`config.mk`:
```
export PLATFORM = asap7
export DESIGN_NAME = ps2_kbd_ctrl
export DESIGN_NICKNAME = d
export VERILOG_FILES = /design/src/rtl/ps2_kbd_pkg.sv /design/src/rtl/ps2_kbd_ctrl_scan2ascii.sv /design/src/rtl/ps2_kbd_ctrl.sv
export SDC_FILE = /design/constraint.sdc
export NUM_CORES = 1
export LEC_CHECK = 0
export BUFFER_PORTS_ARGS = -buffer_cell BUFx4_ASAP7_75t_R
export CORE_MARGIN = 1.5
export CORE_UTILIZATION = 25
export CORNER = TC
export DETAILED_ROUTE_END_ITERATION = 8
export HOLD_SLACK_MARGIN = 6.0
export RECOVER_POWER = 50
export SKIP_LAST_GASP = 1
export SYNTH_ARGS = -nofsm -noshare
export SYNTH_HDL_FRONTEND = slang
export SYNTH_HIERARCHICAL = 1
export SYNTH_MINIMUM_KEEP_SIZE = 0
export SYNTH_SLANG_ARGS = --single-unit
```
`constraint.sdc`:
```
# times in ps, capacitances in fF
create_clock -name clk -period 470 [get_ports clk]
set_input_delay 23.5 -clock clk [delete_from_list [all_inputs] [get_ports clk]]
set_output_delay 23.5 -clock clk [all_outputs]
set_load 5 [all_outputs]
```
`src/rtl/ps2_kbd_pkg.sv`:
```
// Shared types and constants for the PS/2 keyboard consumer controller.
// Holds the sequencer state encoding and the special scan-code byte values.
package ps2_kbd_pkg;

   typedef enum logic [1:0] {
      ST_IDLE  = 2'd0,
      ST_ACK   = 2'd1,
      ST_PARSE = 2'd2
   } kbd_state_e;

   localparam logic [7:0] SC_EXT     = 8'hE0;
   localparam logic [7:0] SC_BRK     = 8'hF0;
   localparam logic [7:0] SC_ERR0    = 8'h00;
   localparam logic [7:0] SC_ERR1    = 8'hFF;
   localparam logic [7:0] ASCII_NONE = 8'h00;

endpackage

```
`src/rtl/ps2_kbd_ctrl_scan2ascii.sv`:
```
// Set-2 scan code to ASCII lookup: digits and uppercase letters only.
// Anything outside that set reads as ASCII_NONE.
module ps2_scan2ascii
   import ps2_kbd_pkg::*;
(
   input  logic [7:0] scan_code,
   output logic [7:0] ascii
);

   always_comb begin
      ascii = ASCII_NONE;
      case (scan_code)
         8'h45: ascii = 8'h30;
         8'h16: ascii = 8'h31;
         8'h1E: ascii = 8'h32;
         8'h26: ascii = 8'h33;
         8'h25: ascii = 8'h34;
         8'h2E: ascii = 8'h35;
         8'h36: ascii = 8'h36;
         8'h3D: ascii = 8'h37;
         8'h3E: ascii = 8'h38;
         8'h46: ascii = 8'h39;
         8'h1C: ascii = 8'h41;
         8'h32: ascii = 8'h42;
         8'h21: ascii = 8'h43;
         8'h23: ascii = 8'h44;
         8'h24: ascii = 8'h45;
         8'h2B: ascii = 8'h46;
         8'h34: ascii = 8'h47;
         8'h33: ascii = 8'h48;
         8'h43: ascii = 8'h49;
         8'h3B: ascii = 8'h4A;
         8'h42: ascii = 8'h4B;
         8'h4B: ascii = 8'h4C;
         8'h3A: ascii = 8'h4D;
         8'h31: ascii = 8'h4E;
         8'h44: ascii = 8'h4F;
         8'h4D: ascii = 8'h50;
         8'h15: ascii = 8'h51;
         8'h2D: ascii = 8'h52;
         8'h1B: ascii = 8'h53;
         8'h2C: ascii = 8'h54;
         8'h3C: ascii = 8'h55;
         8'h2A: ascii = 8'h56;
         8'h1D: ascii = 8'h57;
         8'h22: ascii = 8'h58;
         8'h35: ascii = 8'h59;
         8'h1A: ascii = 8'h5A;
         default: ascii = ASCII_NONE;
      endcase
   end

endmodule

```
`src/rtl/ps2_kbd_ctrl.sv`:
```
// Pops scan-code bytes from the ps2_keyboard FIFO, folds E0/F0 prefixes into
// one key event per sequence, and tracks held key, BCD press count and errors.
module ps2_kbd_ctrl
   import ps2_kbd_pkg::*;
#(
   parameter int CNT_DIGITS = 2
) (
   input  logic                    clk,
   input  logic                    rst,
   input  logic [7:0]              kbd_data,
   input  logic                    kbd_ready,
   input  logic                    kbd_overflow,
   output logic                    kbd_nextdata_n,
   output logic                    evt_valid,
   output logic [7:0]              evt_code,
   output logic                    evt_ext,
   output logic                    evt_break,
   output logic                    evt_repeat,
   output logic [7:0]              evt_ascii,
   output logic                    key_held,
   output logic [7:0]              held_code,
   output logic [4*CNT_DIGITS-1:0] press_cnt,
   output logic                    err_overflow,
   output logic                    err_kbd
);

   localparam int CW = 4 * CNT_DIGITS;

   kbd_state_e    state_q, state_d;
   logic [7:0]    byte_q, byte_d;
   logic          nextdata_n_q, nextdata_n_d;
   logic          ext_pend_q, ext_pend_d;
   logic          brk_pend_q, brk_pend_d;
   logic          held_q, held_d;
   logic [7:0]    held_code_q, held_code_d;
   logic          held_ext_q, held_ext_d;
   logic [CW-1:0] cnt_q, cnt_d, cnt_inc;
   logic          err_ovf_q, err_ovf_d;
   logic          err_kbd_q, err_kbd_d;
   logic          evt_valid_q, evt_valid_d;
   logic [7:0]    evt_code_q, evt_code_d;
   logic          evt_ext_q, evt_ext_d;
   logic          evt_brk_q, evt_brk_d;
   logic          evt_rpt_q, evt_rpt_d;
   logic [7:0]    evt_ascii_q, evt_ascii_d;
   logic [7:0]    lut_ascii;
   logic          held_match;

   ps2_scan2ascii u_scan2ascii (
      .scan_code (byte_q),
      .ascii     (lut_ascii)
   );

   always_ff @(posedge clk) begin
      if (rst) begin
         state_q      <= ST_IDLE;
         byte_q       <= 8'h00;
         nextdata_n_q <= 1'b1;
         ext_pend_q   <= 1'b0;
         brk_pend_q   <= 1'b0;
         held_q       <= 1'b0;
         held_code_q  <= 8'h00;
         held_ext_q   <= 1'b0;
         cnt_q        <= '0;
         err_ovf_q    <= 1'b0;
         err_kbd_q    <= 1'b0;
         evt_valid_q  <= 1'b0;
         evt_code_q   <= 8'h00;
         evt_ext_q    <= 1'b0;
         evt_brk_q    <= 1'b0;
         evt_rpt_q    <= 1'b0;
         evt_ascii_q  <= 8'h00;
      end else begin
         state_q      <= state_d;
         byte_q       <= byte_d;
         nextdata_n_q <= nextdata_n_d;
         ext_pend_q   <= ext_pend_d;
         brk_pend_q   <= brk_pend_d;
         held_q       <= held_d;
         held_code_q  <= held_code_d;
         held_ext_q   <= held_ext_d;
         cnt_q        <= cnt_d;
         err_ovf_q    <= err_ovf_d;
         err_kbd_q    <= err_kbd_d;
         evt_valid_q  <= evt_valid_d;
         evt_code_q   <= evt_code_d;
         evt_ext_q    <= evt_ext_d;
         evt_brk_q    <= evt_brk_d;
         evt_rpt_q    <= evt_rpt_d;
         evt_ascii_q  <= evt_ascii_d;
      end
   end

   // ACK exists only to give the FIFO one cycle to retire the popped byte.
   always_comb begin
      state_d = state_q;
      case (state_q)
         ST_IDLE:  if (kbd_ready) state_d = ST_ACK;
         ST_ACK:   state_d = ST_PARSE;
         ST_PARSE: state_d = ST_IDLE;
         default:  state_d = ST_IDLE;
      endcase
   end

   always_comb begin
      logic carry;
      cnt_inc = cnt_q;
      carry   = 1'b1;
      for (int i = 0; i < CNT_DIGITS; i++) begin
         if (carry) begin
            if (cnt_q[4*i +: 4] == 4'd9) begin
               cnt_inc[4*i +: 4] = 4'd0;
            end else begin
               cnt_inc[4*i +: 4] = cnt_q[4*i +: 4] + 4'd1;
               carry             = 1'b0;
            end
         end
      end
   end

   assign held_match = held_q && (held_code_q == byte_q) && (held_ext_q == ext_pend_q);

   always_comb begin
      byte_d       = byte_q;
      nextdata_n_d = 1'b1;
      ext_pend_d   = ext_pend_q;
      brk_pend_d   = brk_pend_q;
      held_d       = held_q;
      held_code_d  = held_code_q;
      held_ext_d   = held_ext_q;
      cnt_d        = cnt_q;
      err_ovf_d    = err_ovf_q | kbd_overflow;
      err_kbd_d    = err_kbd_q;
      evt_valid_d  = 1'b0;
      evt_code_d   = evt_code_q;
      evt_ext_d    = evt_ext_q;
      evt_brk_d    = evt_brk_q;
      evt_rpt_d    = evt_rpt_q;
      evt_ascii_d  = evt_ascii_q;
      case (state_q)
         ST_IDLE: begin
            if (kbd_ready) begin
               byte_d       = kbd_data;
               nextdata_n_d = 1'b0;
            end
         end
         ST_PARSE: begin
            if (byte_q == SC_EXT) begin
               ext_pend_d = 1'b1;
            end else if (byte_q == SC_BRK) begin
               brk_pend_d = 1'b1;
            end else if (byte_q == SC_ERR0 || byte_q == SC_ERR1) begin
               err_kbd_d  = 1'b1;
               ext_pend_d = 1'b0;
               brk_pend_d = 1'b0;
            end else begin
               evt_valid_d = 1'b1;
               evt_code_d  = byte_q;
               evt_ext_d   = ext_pend_q;
               evt_brk_d   = brk_pend_q;
               evt_ascii_d = ext_pend_q ? ASCII_NONE : lut_ascii;
               evt_rpt_d   = 1'b0;
               if (!brk_pend_q) begin
                  if (held_match) begin
                     evt_rpt_d = 1'b1;
                  end else begin
                     held_d      = 1'b1;
                     held_code_d = byte_q;
                     held_ext_d  = ext_pend_q;
                     cnt_d       = cnt_inc;
                  end
               end else if (held_match) begin
                  held_d = 1'b0;
               end
               ext_pend_d = 1'b0;
               brk_pend_d = 1'b0;
            end
         end
         default: ;
      endcase
   end

   assign kbd_nextdata_n = nextdata_n_q;
   assign evt_valid      = evt_valid_q;
   assign evt_code       = evt_code_q;
   assign evt_ext        = evt_ext_q;
   assign evt_break      = evt_brk_q;
   assign evt_repeat     = evt_rpt_q;
   assign evt_ascii      = evt_ascii_q;
   assign key_held       = held_q;
   assign held_code      = held_code_q;
   assign press_cnt      = cnt_q;
   assign err_overflow   = err_ovf_q;
   assign err_kbd        = err_kbd_q;

endmodule
```
==> qor.csv, run 1 <==
metric;value;unit
num rows;51;
DP Area;54.9;um2
core area;194;um2
dpl hpwl;797;um
RSZ-0062 raised after global routing;no;
FF-to-FF End;evt_ascii[3];
routed len/inst;1.96;um
Initial Util;0.257;
largest net degree at the start of global routing;41;
Syn Nets;423;
sequential fraction of the synthesis area;0.310;
overall power;296;uW
Routed Antenna Nets;0;
layout cell share with drive strength beyond 1;0.396;
H-tree depth;2;
CTS tree;built;
Final setup viols;0;
Final #Nets;463;
max-slew violations;0;
worst-path fanout max;20;
Yosys cell types;41;
Avg Inst Size Synth;0.121;um2
DR iter-0 viols;111;
P&R area growth vs syn;13.4;%
clk sinks;53;
M4 WL;90;um
detail-routed via count per cell;6.73;
Setup crit start;byte_q[0];
number of port buffers;51;
Register-to-Register Setup Slack;86;ps
Sw Pwr;96.1;uW
gr ovfl total;0;
first-pass GRT wire length;1.73;mm
Async SR Flop Fraction;0;
Clock Power Share;0.235;
Pint;200;uW
crit path to;evt_ascii[3];
most frequent cells in the layout;INVx1 (65), BUFx4 (55), DFFHQNx1 (53);
max_cap viols;0;
final hold vios;0;
Yosys reg bits;53;
Clock Latency Late Sink;61;ps
Seq pwr share;0.502;
I/O Pins;52;
fillers;885;
routed wl M3;480;um
vias in the first global route;3364;
Leak;54.1;nW
r2r worst-path depth;8;
total wire length;1.09;mm
worst endpoint data arrival time;443;ps
status;finished, final reports clean;
Vias;3729;
YS warnings;33;
antenna cells;0;
# DRC;0;
Die Y;17.1;um
GPL Wtd Cong;0.550;
Pre-antenna DRT Iters;6;
Worst-path clk slew;32;ps
gr usage total;0.0438;
logic gate share of total power;0.263;
Max Clock Skew;4.83;ps
switching share of total power;0.325;
Tightest Hold Check Type;input port to register;
launching point of the worst reg2reg path;byte_q[0];
Fin Setup TNS;0;ps
startpoint types;register;
Slew @ Worst Pin;257;ps
die area;293;um2
CTS Buffer Depth;2;
cells after synthesis;411;
Slew Limit Headroom;0.198;
WL M2;499;um
VDD IR max;0.00152;V
CTS root buffer;BUFx4;
Power Density;5230;nW/um2
Post CTS Setup Buffer Count;0;
final instance area;56.6;um2
fin crit share;0.818;
most used flip-flop cell after synthesis;DFFHQNx1;
CTS Buf Count;5;
Worst setup EP type;register;
fmax;2.60;GHz
die width;17.1;um
Setup CP Type;register to register;
Final min period;384;ps
Required @ worst endpoint;528;ps
mapped cell area;49.9;um2
most common cell after layout, fill and taps aside;INVx1;
power by group through the flow:
stage                     combinational (mW)  sequential (mW)  clock, mW
after detailed placement              0.0757            0.154          0
final                                 0.0778            0.148     0.0695
after CTS                             0.0778            0.148     0.0705
after global routing                  0.0815            0.149     0.0745
after floorplan                       0.0736            0.149          0
after global placement                0.0756            0.154          0
sequential cells by signal, summed over array words and instances (netlist names), 2 cells and up:
| name | count |
|---|---|
| byte_q | 8 |
| evt_ascii | 8 |
| evt_code | 8 |
| held_code | 8 |
| press_cnt | 8 |
| state_q | 2 |
logic make-up after synthesis:
kind of cell / count (synthesis) / share of synthesized area
and+or+nand+nor: 143 / 0.266
buffers and inverters: 103 / 0.132
AOI/OAI and AO/OA: 95 / 0.240
DFF: 53 / 0.310
xor gates and xnor gates: 15 / 0.0485
adders and majority gates: 1 / 0.00263
other: 1 / 0.000877
stage by stage:
step                      instances  worst slack, ps  hold WS [ps]  utilization
after global placement          534              104          55.7        0.283
after global routing            554             71.3          10.8        0.291
after detailed placement        534             98.2          55.7        0.283
final                           554             85.7          13.9        0.291
after CTS                       554             92.2          7.62        0.292
after floorplan                 411              155          32.7            -
cell type report:
type                    count  area (um2)  area share
clock buffers               5       0.510     0.00902
clock inverters             3       0.262     0.00464
inverters                  67        2.96      0.0523
multi-input cells         254        27.8       0.491
flip-flops and latches     53        15.5       0.273
well taps                 102        2.97      0.0526
tie cells                   1      0.0437    0.000773
repair buffers             69        6.58       0.116
worst min path at each step:
stage | depth (start not counted) | slack, ps | endpoint | startpoint
after floorplan | 2 | 33 | press_cnt[0] | rst
after global placement | 1 | 56 | press_cnt[0] | press_cnt[0]
after detailed placement | 1 | 56 | press_cnt[0] | press_cnt[0]
after CTS | 3 | 8 | held_code[0] | rst
after global routing | 3 | 11 | byte_q[4] | kbd_data[4]
final | 3 | 14 | byte_q[1] | kbd_data[1]
per-layer routing:
layer / vias to the layer above / track usage / share of wire
M6: 0 / 0 / 0
M7: - / 0 / 0
M2: 1977 / 0.115 / 0.46
M1: 1487 / - / -
M3: 232 / 0.0773 / 0.44
M5: 0 / 0.00687 / 0.016
M4: 33 / 0.0148 / 0.083
worst max-delay path: stages, from the launching register on:
cell and delay [ps]:
DFFHQNx1 80, INVx1 83, NOR2x2 45, AND4x1 29
OR4x1 38, AO32x1 31, OA211x2 32, AND3x1 17
OA21x2 23
repair_timing:
item	CTS	global route
hold endpoints to repair	19	0
gates resized for setup	0	0
hold buffers	12	0
setup endpoints to repair	0	0
cell usage after synthesis (10+ instances only):
| library cell | count | share of area |
|---|---|---|
| INVx1 | 65 | 0.057 |
| DFFHQNx1 | 53 | 0.31 |
| AO21x1 | 10 | 0.018 |
| OR4x1 | 10 | 0.020 |
| OR3x1 | 13 | 0.023 |
| OA211x2 | 29 | 0.068 |
| NOR2x1 | 10 | 0.018 |
| AND4x1 | 14 | 0.029 |
| AND2x2 | 17 | 0.030 |
| BUFx2 | 18 | 0.026 |
| NAND2x1 | 27 | 0.047 |
| AOI211x1 | 10 | 0.035 |
| OA21x2 | 25 | 0.051 |
| AND3x1 | 37 | 0.065 |
Note: power is estimated with default switching activity, not from simulation.
==> inputs of run 2 (changes only) <==
--- a/config.mk
+++ b/config.mk
@@ -5,6 +5,7 @@
 export SDC_FILE = /design/constraint.sdc
 export NUM_CORES = 1
 export LEC_CHECK = 0
+export ABC_AREA = 1
 export BUFFER_PORTS_ARGS = -buffer_cell BUFx4_ASAP7_75t_R
 export CORE_MARGIN = 1.5
 export CORE_UTILIZATION = 25
==> constraint.sdc (replaced) <==
# times in ps, capacitances in fF
create_clock -name clk -period 370 [get_ports clk]
set_input_delay 18.5 -clock clk [delete_from_list [all_inputs] [get_ports clk]]
set_output_delay 18.5 -clock clk [all_outputs]
set_load 5 [all_outputs]
==> qor.csv, run 2 <==
metric;value;unit
max-slew violations;0;
Inst Count DP;619;
final core occ;0.293;
most common cell after layout, fill and taps aside;INVx1;
Yosys reg bits;53;
total wire length;1.13;mm
fin crit share;0.905;
clk sinks;53;
final setup margin;35.2;ps
Leak;60.0;nW
worst slack at placement;35.7;ps
DR iter-0 viols;45;
overall power;449;uW
max_cap viols;0;
Post CTS Setup Buffer Count;0;
vias in the first global route;3487;
worst-path fanout max;21;
core area;217;um2
CTS tree;built;
count leader, synth;INVx1;
Required @ worst endpoint;418;ps
M4 WL;78;um
H-tree depth;2;
Synth area leader;DFFHQNx1;
CTS root buffer;BUFx4;
Clock Latency Late Sink;62;ps
RSZ-0062 raised after global routing;no;
Avg Inst Size Synth;0.117;um2
Non-Filler Instances;633;
most used flip-flop cell after synthesis;DFFHQNx1;
sequential fraction of the synthesis area;0.277;
antenna cells;0;
Final min period;335;ps
crit-path cells;NAND2x1, NOR2x2, NAND2x2, INVx2, NOR2x2, NAND3x2, NOR2x2, BUFx3, NAND3x1, AOI21x1;
Async SR Flop Fraction;0;
CTS Buffer Depth;2;
WL M2;502;um
die width;17.9;um
Slowest Stage Delay on Critical Path;84;ps
# DRC;0;
Setup CP Type;register to register;
routed len/inst;1.78;um
final hold vios;0;
Initial Util;0.257;
die area;322;um2
Power Density;7060;nW/um2
most frequent cells after synthesis;INVx1 (70), NOR2x1 (64), DFFHQNx1 (53);
GPL Wtd Cong;0.544;
gr usage total;0.0437;
fmax;2.99;GHz
P&R area growth vs syn;14.1;%
Die Y;17.9;um
startpoint types;register;
Final #Nets;536;
status;finished, final reports clean;
VDD IR max;0.00202;V
number of port buffers;51;
most frequent cells in the layout;INVx1 (72), NOR2x1 (64), BUFx4 (55);
Worst setup EP type;register;
Final setup viols;0;
Worst-path clk slew;31;ps
area share of the largest cell type after synthesis;0.277;
Pre-antenna DRT Iters;4;
mapped cell area;55.8;um2
gr ovfl total;0;
Max Clock Skew;4.38;ps
CTS Buf Count;5;
Slew @ Worst Pin;183;ps
num rows;54;
Crit path top cell by count;NOR2x2;
Tightest Hold Check Type;input port to register;
Slew Limit Headroom;0.429;
Fin Setup TNS;0;ps
Routed Antenna Nets;0;
dpl hpwl;899;um
Register-to-Register Setup Slack;35;ps
CP max stage cell;DFFHQNx1;
cells after synthesis;476;
Yosys cell types;34;
layout cell share with drive strength beyond 1;0.345;
largest net degree at the start of global routing;30;
detail-routed via count per cell;5.87;
YS warnings;33;
routed wl M3;518;um
worst endpoint data arrival time;383;ps
I/O Pins;52;
Vias;3716;
largest cells by area after synthesis;DFFHQNx1 (28%), NOR2x1 (10%), NAND2x1 (7.2%);
first-pass GRT wire length;1.83;mm
Syn Nets;488;
[run 2: layer usage]
metal  up-vias  GRT usage  share of wire
M7           -          0              0
M6           0          0              0
M5           0     0.0111          0.022
M4          29     0.0162          0.069
M3         130     0.0814           0.46
M2        1982      0.105           0.45
M1        1575          -              -
[run 2: power breakdown]
part	internal (mW)	leakage, nW	switching [mW]	total [mW]
clock	0.0647	1.77	0.0601	0.125
sequential	0.178	11.7	0.00788	0.186
combinational	0.0530	46.5	0.0851	0.138
total	0.296	60.0	0.153	0.449
[run 2: kinds of logic (layout without fill, tap and decap cells)]
| kind of cell | Yosys count | after routing | synth area share |
|---|---|---|---|
| AO/OA/AOI/OAI | 121 | 121 | 0.235 |
| XOR/XNOR | 8 | 8 | 0.0230 |
| buffers and inverters | 113 | 162 | 0.133 |
| flip-flops | 53 | 53 | 0.277 |
| AND/OR/NAND/NOR | 180 | 180 | 0.331 |
| other | 1 | 1 | 0.000783 |
[run 2: layout make-up]
class / count / area [um2]
tie cells: 1 / 0.0437
clock buffers: 7 / 1.15
inverters: 84 / 3.98
repair buffers: 70 / 6.85
multi-input cells: 309 / 32.9
flip-flops and latches: 53 / 15.5
fillers: 1010 / 154
well taps: 108 / 3.15
clock inverters: 1 / 0.117
[run 2: worst paths after layout]
kind | startpoint | to | cells after the start
setup / recovery | byte_q[0] | press_cnt[5] | 10
setup reg to reg | byte_q[0] | press_cnt[5] | 10
hold reg to reg | state_q[1] | state_q[1] | 1
hold / removal | kbd_data[1] | byte_q[1] | 4
[run 2: through the flow]
| step | instance area [um2] | hold slack (ps) |
|---|---|---|
| after floorplan | 55.8 | 29.2 |
| after global placement | 62.0 | 53.6 |
| after detailed placement | 62.0 | 53.8 |
| after CTS | 63.7 | 7.31 |
| after global routing | 63.7 | 7.50 |
| final | 63.7 | 9.93 |
[run 2: critical path, delay by kind of cell, from the launching register on]
kind | cells | cell delay [ps]
simple gates | 7 | 164
flops | 1 | 84
buf+inv | 2 | 54
compound gates | 1 | 14
[run 2: timing repair]
item	4_1_cts	5_1_grt
hold buffers	5	1
gates resized for setup	0	0
endpoints found under the hold margin	19	1
